===== config.mk =====
export PLATFORM = ihp-sg13g2
export DESIGN_NAME = mini_src_control_unit
export DESIGN_NICKNAME = d
export VERILOG_FILES = /design/src/rtl/mini_src_control_unit.sv
export SDC_FILE = /design/constraint.sdc
export NUM_CORES = 1
export LEC_CHECK = 0
export BUFFER_PORTS_ARGS = -buffer_cell sg13g2_buf_2
export CORE_AREA = 17 17 90 128
export CTS_CLUSTER_SIZE = 7
export DETAILED_ROUTE_END_ITERATION = 8
export DIE_AREA = 0 0 107 145
export GPL_TIMING_DRIVEN = 0
export SETUP_SLACK_MARGIN = 0.02
export SLEW_MARGIN = 20
export SYNTH_ARGS = -nofsm -noshare
export SYNTH_HDL_FRONTEND = slang
export SYNTH_SLANG_ARGS = --single-unit

===== constraint.sdc =====
create_clock -name clk -period 1.5 [get_ports clk]
set_input_delay 0.15 -clock clk [delete_from_list [all_inputs] [get_ports clk]]
set_output_delay 0.15 -clock clk [all_outputs]
set_load 0.01 [all_outputs]

===== src/rtl/mini_src_control_unit.sv =====
// Hardwired sequencer for CPU_Datapath: fetch in T0-T2, per-opcode execute in T3-T7.
// Strobes are a combinational decode of the step/wait registers, IR[31:27] and CON_FF_Out.
module mini_src_control_unit #(
    parameter int         MEM_WAIT = 0,
    parameter logic [4:0] ALU_ADD  = 5'b00001,
    parameter logic [4:0] ALU_SUB  = 5'b00010,
    parameter logic [4:0] ALU_AND  = 5'b00011,
    parameter logic [4:0] ALU_OR   = 5'b00100
) (
    input  logic        clk,
    input  logic        clr,
    input  logic [31:0] IR,
    input  logic        CON_FF_Out,
    input  logic        stop,
    output logic        PCout,
    output logic        PCin,
    output logic        IncPC,
    output logic        MARin,
    output logic        MDRin,
    output logic        MDRout,
    output logic        MDRread,
    output logic        wren,
    output logic        IRin,
    output logic        Yin,
    output logic        Zin,
    output logic        ZLOout,
    output logic        HIout,
    output logic        LOout,
    output logic        InPortout,
    output logic        OPin,
    output logic        Cout,
    output logic        BAout,
    output logic        Gra,
    output logic        Grb,
    output logic        Grc,
    output logic        Rin,
    output logic        Rout,
    output logic        CON_FF_In,
    output logic [4:0]  ALUSelection,
    output logic        run,
    output logic [3:0]  step
);

    // step | meaning
    // T0-T2 | instruction fetch (T1 holds for MEM_WAIT extra cycles)
    // T3-T7 | execute steps for the decoded opcode
    // RESET | clr asserted, everything idle
    // HALT  | stopped until clr
    typedef enum logic [3:0] {
        ST_T0 = 4'd0, ST_T1 = 4'd1, ST_T2 = 4'd2, ST_T3 = 4'd3,
        ST_T4 = 4'd4, ST_T5 = 4'd5, ST_T6 = 4'd6, ST_T7 = 4'd7,
        ST_RESET = 4'd8, ST_HALT = 4'd9
    } step_e;

    localparam logic [2:0] LP_WAIT = 3'(MEM_WAIT);

    localparam logic [4:0] OP_LD   = 5'b00000;
    localparam logic [4:0] OP_LDI  = 5'b00001;
    localparam logic [4:0] OP_ST   = 5'b00010;
    localparam logic [4:0] OP_ADD  = 5'b00011;
    localparam logic [4:0] OP_SUB  = 5'b00100;
    localparam logic [4:0] OP_AND  = 5'b01010;
    localparam logic [4:0] OP_OR   = 5'b01011;
    localparam logic [4:0] OP_ADDI = 5'b01100;
    localparam logic [4:0] OP_ANDI = 5'b01101;
    localparam logic [4:0] OP_ORI  = 5'b01110;
    localparam logic [4:0] OP_BR   = 5'b10011;
    localparam logic [4:0] OP_JR   = 5'b10100;
    localparam logic [4:0] OP_IN   = 5'b10110;
    localparam logic [4:0] OP_OUT  = 5'b10111;
    localparam logic [4:0] OP_MFHI = 5'b11000;
    localparam logic [4:0] OP_MFLO = 5'b11001;
    localparam logic [4:0] OP_HALT = 5'b11011;

    step_e      r_step;
    logic [2:0] r_waitcnt;
    logic       r_halted;

    logic [4:0] w_op;
    logic       w_unused_ir;
    logic       w_is_mem;
    logic       w_is_alur;
    logic       w_is_alui;
    logic [4:0] w_alu_code;
    logic       w_wait_step;
    logic       w_wait_first;
    logic       w_wait_last;
    logic       w_last_step;

    assign w_op         = IR[31:27];
    assign w_unused_ir  = ^IR[26:0];
    assign w_is_mem     = (w_op == OP_LD) || (w_op == OP_LDI) || (w_op == OP_ST);
    assign w_is_alur    = (w_op == OP_ADD) || (w_op == OP_SUB) || (w_op == OP_AND) || (w_op == OP_OR);
    assign w_is_alui    = (w_op == OP_ADDI) || (w_op == OP_ANDI) || (w_op == OP_ORI);
    assign w_wait_step  = (r_step == ST_T1) || ((r_step == ST_T6) && (w_op == OP_LD));
    assign w_wait_first = (r_waitcnt == LP_WAIT);
    assign w_wait_last  = (r_waitcnt == 3'd0);

    assign run  = ~r_step[3] & ~r_halted;
    assign step = r_step;

    always_comb begin
        w_alu_code = 5'd0;
        case (w_op)
            OP_ADD, OP_ADDI: w_alu_code = ALU_ADD;
            OP_SUB:          w_alu_code = ALU_SUB;
            OP_AND, OP_ANDI: w_alu_code = ALU_AND;
            OP_OR, OP_ORI:   w_alu_code = ALU_OR;
            default:         w_alu_code = 5'd0;
        endcase
    end

    always_comb begin
        w_last_step = 1'b0;
        case (r_step)
            ST_T3:   w_last_step = !(w_is_mem || w_is_alur || w_is_alui || (w_op == OP_BR));
            ST_T5:   w_last_step = (w_op == OP_LDI) || w_is_alur || w_is_alui;
            ST_T6:   w_last_step = (w_op == OP_BR);
            ST_T7:   w_last_step = 1'b1;
            default: w_last_step = 1'b0;
        endcase
    end

    // Wait steps count down from MEM_WAIT; every step advance reloads the counter.
    always_ff @(posedge clk) begin
        if (clr) begin
            r_step    <= ST_RESET;
            r_waitcnt <= 3'd0;
            r_halted  <= 1'b0;
        end else begin
            case (r_step)
                ST_RESET: r_step <= ST_T0;
                ST_HALT:  r_step <= ST_HALT;
                default: begin
                    if (w_wait_step && !w_wait_last) begin
                        r_waitcnt <= r_waitcnt - 3'd1;
                    end else if (w_last_step) begin
                        if ((w_op == OP_HALT) || stop) begin
                            r_step   <= ST_HALT;
                            r_halted <= 1'b1;
                        end else begin
                            r_step <= ST_T0;
                        end
                    end else begin
                        r_step    <= step_e'(r_step + 4'd1);
                        r_waitcnt <= LP_WAIT;
                    end
                end
            endcase
        end
    end

    always_comb begin
        PCout = 1'b0; PCin = 1'b0; IncPC = 1'b0; MARin = 1'b0;
        MDRin = 1'b0; MDRout = 1'b0; MDRread = 1'b0; wren = 1'b0;
        IRin = 1'b0; Yin = 1'b0; Zin = 1'b0; ZLOout = 1'b0;
        HIout = 1'b0; LOout = 1'b0; InPortout = 1'b0; OPin = 1'b0;
        Cout = 1'b0; BAout = 1'b0; Gra = 1'b0; Grb = 1'b0;
        Grc = 1'b0; Rin = 1'b0; Rout = 1'b0; CON_FF_In = 1'b0;
        ALUSelection = 5'd0;
        case (r_step)
            ST_T0: begin
                PCout = 1'b1; MARin = 1'b1; IncPC = 1'b1; Zin = 1'b1;
            end
            ST_T1: begin
                ZLOout  = 1'b1;
                MDRread = 1'b1;
                PCin    = w_wait_first;
                MDRin   = w_wait_last;
            end
            ST_T2: begin
                MDRout = 1'b1; IRin = 1'b1;
            end
            ST_T3: begin
                if (w_is_mem) begin
                    Grb = 1'b1; BAout = 1'b1; Yin = 1'b1;
                end else if (w_is_alur || w_is_alui) begin
                    Grb = 1'b1; Rout = 1'b1; Yin = 1'b1;
                end else begin
                    case (w_op)
                        OP_BR:   begin Gra = 1'b1; Rout = 1'b1; CON_FF_In = 1'b1; end
                        OP_JR:   begin Gra = 1'b1; Rout = 1'b1; PCin = 1'b1; end
                        OP_IN:   begin InPortout = 1'b1; Gra = 1'b1; Rin = 1'b1; end
                        OP_OUT:  begin Gra = 1'b1; Rout = 1'b1; OPin = 1'b1; end
                        OP_MFHI: begin HIout = 1'b1; Gra = 1'b1; Rin = 1'b1; end
                        OP_MFLO: begin LOout = 1'b1; Gra = 1'b1; Rin = 1'b1; end
                        default: ;
                    endcase
                end
            end
            ST_T4: begin
                if (w_is_mem) begin
                    Cout = 1'b1; Zin = 1'b1; ALUSelection = ALU_ADD;
                end else if (w_is_alur) begin
                    Grc = 1'b1; Rout = 1'b1; Zin = 1'b1; ALUSelection = w_alu_code;
                end else if (w_is_alui) begin
                    Cout = 1'b1; Zin = 1'b1; ALUSelection = w_alu_code;
                end else if (w_op == OP_BR) begin
                    PCout = 1'b1; Yin = 1'b1;
                end
            end
            ST_T5: begin
                if ((w_op == OP_LD) || (w_op == OP_ST)) begin
                    ZLOout = 1'b1; MARin = 1'b1;
                end else if ((w_op == OP_LDI) || w_is_alur || w_is_alui) begin
                    ZLOout = 1'b1; Gra = 1'b1; Rin = 1'b1;
                end else if (w_op == OP_BR) begin
                    Cout = 1'b1; Zin = 1'b1; ALUSelection = ALU_ADD;
                end
            end
            ST_T6: begin
                if (w_op == OP_LD) begin
                    MDRread = 1'b1;
                    MDRin   = w_wait_last;
                end else if (w_op == OP_ST) begin
                    Gra = 1'b1; Rout = 1'b1; MDRin = 1'b1;
                end else if ((w_op == OP_BR) && CON_FF_Out) begin
                    ZLOout = 1'b1; PCin = 1'b1;
                end
            end
            ST_T7: begin
                if (w_op == OP_LD) begin
                    MDRout = 1'b1; Gra = 1'b1; Rin = 1'b1;
                end else if (w_op == OP_ST) begin
                    wren = 1'b1;
                end
            end
            default: ;
        endcase
    end

endmodule


==> impl_metrics.tcl, run 1 <==
set metrics [dict create \
    status "finished clean" \
    antennaDiodeCount 0 \
    start_util_pct 24.8 \
    io_pins 70 \
    ant_nets 0 \
    wl_metal4_um 342 \
    portBuffers 38 \
    grtUsageTotal_pct 4.71 \
    cpPeakStageDelay_ns 0.20 \
    post-place-ws_ns -0.132 \
    first_global_vias 1281 \
    worstRegToRegCells 6 \
    cts_root_buffer "buf_4" \
    tritoncts "built" \
    p_per_area_mw_per_mm2 264 \
    place_inst 227 \
    yosysUniqueCellTypes 29 \
    grt_max_degree 9 \
    drive_above_1_share_pct 27.6 \
    final_cells 239 \
    grt_pass1_wl_um 8210 \
    whs_endpoint "step[3]" \
    endpoint_kind "output pin" \
    die_w_um 107 \
    avgSynthCellArea_um2 11.1 \
    cts_num_sinks 8 \
    rrSetupSlack_ns 0.21 \
    start_kind "register" \
    cp_cell_sequence "buf_2 -> buf_8 -> nor2b_2 -> nand4_1 -> buf_2 -> mux2_1 -> or2_1 -> nand3_1 -> buf_2" \
    drv_cap 0 \
    syn-instance-count 172 \
    yosysWarningCount 1 \
    critPathRequiredTime_ns 1.35 \
    irDropWorstVdd_v 0.00250 \
    htreeDepth 1 \
    period_minus_slack_ns 1.41 \
    path_delay_family "buffers and inverters" \
    p_leak_nw 321 \
    drt-pass1-iter-count 4 \
    metal2_length_um 3010 \
    worstReg2RegEnd "step[3]" \
    setup_viol 0 \
    timing.final.ws_setup_ns 0.0866 \
    coreArea_mm2 0.00767 \
    rows 28 \
    drtIter0Drc 79 \
    slew_headroom_pct 84.9 \
    fin_skew_ns 0.00267 \
    hpwl_um 4590 \
    die_area_mm2 0.0155 \
    grt_setup_unrepaired "yes" \
    slew_violations 0 \
    utilization_pct 34.0 \
    cts_buffers 3 \
    gp_congestion 0.480 \
    clock_path_buffers 2 \
    clkTransAtPathRegs_ns 0.03 \
    timing.final.crit_share_pct 94.2 \
    worst-path-buf-inv 4 \
    vias 1430 \
    overflow 0 \
    place_area_mm2 0.00237 \
    finalHoldViolCount 0 \
    num-fill-cells 562 \
    crit_top_cell "buf_2" \
    ys_ff_latch 8 \
    path_class "register to output pin" \
    r2r_start "step[1]" \
    area_delta_synth_final_pct 37.0 \
    routed_wl_um 5600 \
    ctsHoldBuffers 0 \
    wl_per_cell_um 23.4 \
    route.metal3.wl_um 2250 \
    drc_errors 0 \
    whs_path_depth 3 \
    dieHeight_um 145 \
    fmax_mhz 708 \
    tns_ns 0 \
    syn_area_mm2 0.00191 \
    tightest_slew_ns 0.380 \
    taps 0 \
    critPathSlowestCell "dfrbpq_2" \
    insertion_delay_ns 0.16 \
    whs_ns 0.210 \
    fin_nets 277 \
    crit_arrival_ns 1.26 \
    worstHoldStart "clr" \
    total_power_mw 0.689 \
    layout.cell_area.non_filler_mm2 0.00261 \
    path_max_fanout 8 \
    avgViaCountPerCell 5.98 \
    antenna_found_initial 0 \
    hold_path_class "input pin to register" \
    drv_fanout 0 \
    synth_seq_area_share_pct 20.6 \
]
==> worst min-delay path, cell delays in order <==
cell and delay [ns]:
buf_2 0.07, a21oi_1 0.04, o21ai_1 0.04
==> routing by layer <==
metal / track usage [%] / share of wire, % / vias up
Metal1: - / - / 730
Metal2: 12.9 / 54 / 644
Metal3: 6.36 / 40 / 56
Metal4: 0.177 / 6.1 / 0
Metal5: 0 / 0 / -
==> placed cells by master (no fill, tap or decap), types with 5 or more instances in the layout <==
cell type,synthesis,final
nand4_1,7,7
buf_8,1,5
a22oi_1,5,5
dfrbpq_1,8,5
and2_1,12,12
tiehi,1,8
nor2_1,12,10
buf_1,10,19
nor2b_1,12,10
inv_1,9,9
nand2_1,17,17
nand3_1,8,8
nand2b_1,7,7
a21oi_1,9,8
buf_2,2,44
o21ai_1,16,16
==> Yosys cell counts <==
cell | number | share of area, %
o21ai_1 | 16 | 7.6
and4_1 | 2 | 1.5
a22oi_1 | 5 | 2.8
dfrbpq_1 | 8 | 21
and3_1 | 5 | 3.3
nor2b_1 | 12 | 5.7
nand3_1 | 8 | 3.8
nor3_1 | 7 | 3.3
xor2_1 | 1 | 0.76
buf_8 | 1 | 1.2
nor2_1 | 12 | 4.6
or2_1 | 4 | 1.9
tiehi | 1 | 0.38
nor2b_2 | 1 | 0.67
nand3b_1 | 3 | 2.0
buf_2 | 2 | 0.95
tielo | 1 | 0.38
a221oi_1 | 3 | 2.3
nand2_1 | 17 | 6.5
a21o_1 | 2 | 1.3
buf_1 | 10 | 3.8
nand2b_1 | 7 | 3.3
mux2_1 | 1 | 0.95
inv_1 | 9 | 2.6
a21oi_1 | 9 | 4.3
nor4_1 | 4 | 2.3
and2_1 | 12 | 5.7
or3_1 | 2 | 1.3
nand4_1 | 7 | 4.0
==> cell families after synthesis <==
| group | share of synthesized area, % |
|---|---|
| AOI/OAI and AO/OA | 18.4 |
| xor gates and xnor gates | 0.762 |
| buffers and inverters | 8.57 |
| DFF | 20.6 |
| muxes | 0.952 |
| other | 0.762 |
| and+or+nand+nor | 50.0 |
==> cell type report <==
type / instances / area [µm²] / area share (%)
timing repair buffer: 58 / 568 / 21.8
clock buffer: 3 / 43.5 / 1.67
buffer: 11 / 102 / 3.89
sequential: 8 / 397 / 15.2
tie: 10 / 72.6 / 2.78
multi-input combinational: 140 / 1380 / 52.8
inverter: 9 / 49.0 / 1.88
==> repair_timing <==
| action | 4_1_cts | 5_1_grt |
|---|---|---|
| gates resized for setup | 12 | 13 |
| pin swaps | 1 | 5 |
| setup buffers | 5 | 6 |
| setup endpoints to repair | 12 | 12 |
==> worst max path at each step <==
stage                  from  endpoint  slack, ns  depth (start not counted)
floorplan           step[0]       Gra       0.25                          6
global placement     IR[30]       Gra      -0.01                          8
detailed placement  step[0]       Gra      -0.13                          8
CTS                 step[3]       Gra       0.01                         11
global route        step[0]       Gra      0.004                          9
finish              step[0]       Gra       0.09                          9
==> registers in the layout, indices dropped and copies added, names as in the netlist <==
name / flops
step: 4
r_waitcnt: 3
r_halted: 1
==> power by group <==
part / internal [mW] / switching (mW)
clock: 0.0730 / 0.0459
sequential: 0.304 / 0.00819
combinational: 0.124 / 0.134
Note: power is estimated with default switching activity, not from simulation.
==> inputs of run 2 (changes only) <==
--- a/config.mk
+++ b/config.mk
@@ -11,6 +11,7 @@
 export DETAILED_ROUTE_END_ITERATION = 8
 export DIE_AREA = 0 0 107 145
 export GPL_TIMING_DRIVEN = 0
+export PLACE_DENSITY = 0.49
 export SETUP_SLACK_MARGIN = 0.02
 export SLEW_MARGIN = 20
 export SYNTH_ARGS = -nofsm -noshare
==> impl_metrics.tcl, run 2 (synthesized netlist as in run 1, its figures left out) <==
set metrics [dict create \
    p_per_area_mw_per_mm2 259 \
    fin_skew_ns 0.00169 \
    grtUsageTotal_pct 5.07 \
    htreeDepth 1 \
    place_area_mm2 0.00237 \
    grt_max_degree 9 \
    tritoncts "built" \
    clkTransAtPathRegs_ns 0.04 \
    num-fill-cells 549 \
    grt_pass1_wl_um 8730 \
    die_area_mm2 0.0155 \
    io_pins 70 \
    start_kind "register" \
    irDropWorstVdd_v 0.00194 \
    tns_ns 0 \
    period_minus_slack_ns 1.42 \
    drt-pass1-iter-count 4 \
    gp_congestion 0.466 \
    fmax_mhz 705 \
    clock_path_buffers 2 \
    p_comb_share_pct 38.0 \
    status "finished clean" \
    whs_ns 0.185 \
    drc_errors 0 \
    timing.final.ws_setup_ns 0.0820 \
    first_global_vias 1350 \
    p_leak_nw 315 \
    slew_headroom_pct 84.1 \
    cts_buffers 3 \
    p_clk_share_pct 18.0 \
    mostFrequentLayoutCell "buf_2" \
    portBuffers 38 \
    wl_metal4_um 280 \
    crit_arrival_ns 1.27 \
    area_delta_synth_final_pct 43.0 \
    endpoint_kind "output pin" \
    ant_nets 0 \
    tightest_slew_ns 0.399 \
    taps 0 \
    largest_register_ff_count 4 \
    route.metal3.wl_um 2340 \
    metal2_length_um 3370 \
    grt_setup_unrepaired "no" \
    vias 1508 \
    final_cell_mix "buf_2 (48), buf_1 (33), nand2_1 (17)" \
    start_util_pct 24.8 \
    coreArea_mm2 0.00767 \
    slew_violations 0 \
    antenna_found_initial 0 \
    drtIter0Drc 137 \
    rows 28 \
    insertion_delay_ns 0.17 \
    hold_path_class "input pin to register" \
    drive_above_1_share_pct 27.0 \
    setup_viol 0 \
    overflow 0 \
    finalHoldViolCount 0 \
    critPathRequiredTime_ns 1.35 \
    post-place-ws_ns -0.250 \
    switching_share_pct 28.6 \
    fin_nets 294 \
    timing.final.crit_share_pct 94.5 \
    dieHeight_um 145 \
    antennaDiodeCount 0 \
    seqPwrFrac_pct 44.0 \
    drv_fanout 0 \
    hpwl_um 4800 \
    cts_root_buffer "buf_4" \
    routed_wl_um 6010 \
    power.internal_mw 0.504 \
    ctsHoldBuffers 0 \
    cts_num_sinks 8 \
    drv_cap 0 \
    path_max_fanout 8 \
    switchingPower_mw 0.202 \
    die_w_um 107 \
    wl_per_cell_um 23.5 \
    layout.cell_area.non_filler_mm2 0.00272 \
    avgViaCountPerCell 5.89 \
    path_class "register to output pin" \
]
run 2: critical path: stages (launching register included):
cell      delay (ns)
dfrbpq_2        0.20
buf_8           0.08
nor2b_1         0.05
buf_2           0.10
buf_8           0.08
nand4_1         0.11
buf_2           0.12
mux2_1          0.11
or2_1           0.11
nand3_1         0.04
buf_2           0.08
run 2: path summary, 6_finish.rpt:
path | startpoint | end | cells after the start | slack [ns]
worst max-delay path | step[3] | Gra | 10 | 0.08
worst min register to register | r_halted | r_halted | 2 | 0.30
worst max register to register | step[1] | r_waitcnt[0] | 7 | 0.16
worst min-delay path | clr | step[2] | 3 | 0.19
run 2: stage by stage:
step	power [mW]	util (%)	instances
finish	0.706	35.5	256
global route	0.747	35.5	256
CTS	0.686	33.2	238
detailed placement	0.534	30.9	227
global placement	0.528	30.1	218
floorplan	0.446	-	180
run 2: power groups by stage:
stage / clock, mW / sequential [mW] / combinational, mW
final: 0.127 / 0.311 / 0.268
after detailed placement: 0 / 0.311 / 0.223
after global placement: 0 / 0.311 / 0.217
after floorplan: 0 / 0.312 / 0.134
after CTS: 0.131 / 0.312 / 0.242
after global routing: 0.141 / 0.311 / 0.295
run 2: final cells by class:
class	instances	area [µm²]	share of cell area, %
tie	10	72.6	2.66
sequential	8	397	14.6
buffer	11	102	3.73
multi-input combinational	140	1380	50.6
clock buffer	3	43.5	1.60
inverter	9	49.0	1.80
timing repair buffer	75	682	25.0
run 2: layer usage:
layer / share of wire, % / global-route usage, %
Metal2: 56 / 14.5
Metal5: 0.23 / 0
Metal3: 39 / 6.48
Metal4: 4.7 / 0
run 2: timing repair:
| action | 4_1_cts | 5_1_grt |
|---|---|---|
| cloned | 0 | 0 |
| setup endpoints to repair | 27 | 17 |
| setup buffers | 9 | 19 |
| pin swaps | 2 | 6 |
| resized for setup | 16 | 10 |
==> inputs of run 3 (changes only) <==
--- a/config.mk
+++ b/config.mk
@@ -7,6 +7,7 @@
 export LEC_CHECK = 0
 export BUFFER_PORTS_ARGS = -buffer_cell sg13g2_buf_2
 export CORE_AREA = 17 17 90 128
+export CTS_BUF_LIST = sg13g2_buf_8
 export CTS_CLUSTER_SIZE = 7
 export DETAILED_ROUTE_END_ITERATION = 8
 export DIE_AREA = 0 0 107 145
==> impl_metrics.tcl, run 3 (synthesized netlist as in run 1, its figures left out) <==
set metrics [dict create \
    status "finished clean" \
    final_cell_mix "buf_2 (47), buf_1 (24), nand2_1 (17)" \
    grt_setup_unrepaired "no" \
    avgViaCountPerCell 5.75 \
    slew_violations 0 \
    whs_path_depth 3 \
    antenna_found_initial 0 \
    worst-path-buf-inv 5 \
    area_delta_synth_final_pct 40.2 \
    period_minus_slack_ns 1.39 \
    ctsHoldBuffers 0 \
    largest_register_ff_count 4 \
    drt-pass1-iter-count 4 \
    crit_path_start "step[3]" \
    fin_nets 284 \
    p_per_area_mw_per_mm2 293 \
    fin_skew_ns 0.000272 \
    drtIter0Drc 130 \
    crit_arrival_ns 1.24 \
    drive_above_1_share_pct 26.4 \
    clkTransAtPathRegs_ns 0.02 \
    post-place-ws_ns -0.250 \
    setup_viol 0 \
    cts_num_sinks 8 \
    crit_top_cell "buf_2" \
    worstRegToRegCells 7 \
    finalHoldViolCount 0 \
    cp_cell_sequence "buf_8 -> nor2b_1 -> buf_2 -> buf_1 -> nand4_1 -> buf_2 -> mux2_1 -> or2_1 -> nand3_1 -> buf_2" \
    whs_ns 0.227 \
    rows 28 \
    irDropWorstVdd_v 0.00207 \
    place_inst 227 \
    coreArea_mm2 0.00767 \
    crit_cells 10 \
    mostFrequentLayoutCell "buf_2" \
    path_class "register to output pin" \
    clock_path_buffers 2 \
    start_kind "register" \
    tightest_slew_ns 0.395 \
    start_util_pct 24.8 \
    insertion_delay_ns 0.12 \
    cts_buffers 3 \
    p_leak_nw 318 \
    overflow 0 \
    io_pins 70 \
    portBuffers 38 \
    first_global_vias 1353 \
    path_max_fanout 8 \
    grt_max_degree 9 \
    utilization_pct 34.8 \
    die_area_mm2 0.0155 \
    hpwl_um 4800 \
    final_cells 246 \
    die_w_um 107 \
    route.metal3.wl_um 2320 \
    critPathSlowestCell "dfrbpq_2" \
    r2r_start "step[1]" \
    dieHeight_um 145 \
    grt_pass1_wl_um 8750 \
    wl_metal4_um 267 \
    grtUsageTotal_pct 5.09 \
    path_delay_family "buffers and inverters" \
    slew_headroom_pct 84.2 \
    worstHoldStart "clr" \
    endpoint_kind "output pin" \
    cts_root_buffer "buf_8" \
    hold_path_class "input pin to register" \
    timing.final.crit_share_pct 92.9 \
    wl_per_cell_um 24.3 \
    critPathRequiredTime_ns 1.35 \
    drv_cap 0 \
    timing.final.ws_setup_ns 0.107 \
    drc_errors 0 \
    cpPeakStageDelay_ns 0.20 \
    metal2_length_um 3390 \
    antennaDiodeCount 0 \
    taps 0 \
    tritoncts "built" \
    gp_congestion 0.466 \
    fmax_mhz 718 \
    drv_fanout 0 \
    htreeDepth 1 \
    ant_nets 0 \
    vias 1415 \
    routed_wl_um 5970 \
]
## run 3: changes by cell type in the layout (fill, tap and decap cells not counted)
cell,change
dfrbpq_1,+1
buf_4,-3
nor2_1,+1
buf_1,-9
nor2_2,-1
dfrbpq_2,-1
buf_2,-1
buf_8,+3
and3_2,-1
and3_1,+1
## run 3: worst min-delay path, stage by stage
cell     delay [ns]
buf_2          0.07
a21oi_1        0.03
and2_1         0.07
## run 3: stage by stage
step           power, mW  instance area [µm²]  TNS (ns)
3_5_place_dp       0.534                 2370     -1.36
5_1_grt            0.824                 2670         0
3_3_place_gp       0.528                 2310    -0.707
6_report           0.783                 2670         0
4_1_cts            0.768                 2570         0
2_1_floorplan      0.446                 1960         0
## run 3: final timing paths
path / to / slack, ns
worst max-delay path: Gra / 0.11
worst min-delay path: step[2] / 0.23
worst max register to register: r_waitcnt[0] / 0.12
worst min register to register: r_halted / 0.29
## run 3: area by class of cell
cell class / count / area, µm²
fillers: 558 / 5000
inverters: 9 / 49.0
repair buffers: 65 / 593
plain buffers: 11 / 116
clock buffers: 3 / 70.8
flip-flops and latches: 8 / 396
tie cells: 10 / 72.6
multi-input cells: 140 / 1370
## run 3: what timing repair did
| action | 4_1_cts | 5_1_grt |
|---|---|---|
| pin swaps | 3 | 4 |
| endpoints found under the hold margin | 0 | 0 |
| gates resized for setup | 14 | 8 |
| setup endpoints to repair | 20 | 16 |
| setup buffers | 9 | 9 |
## run 3: report_power, final
part	total (mW)	switching, mW	internal [mW]
logic	0.260	0.138	0.122
clock network	0.209	0.0623	0.147
registers	0.313	0.00853	0.305
total	0.783	0.209	0.574
## run 3: routing by layer
layer	GRT usage [%]	vias to the layer above	share of wire [%]
Metal5	0	-	0
Metal4	0.147	0	4.5
Metal3	6.55	38	39
Metal2	14.4	633	57
Metal1	-	744	-
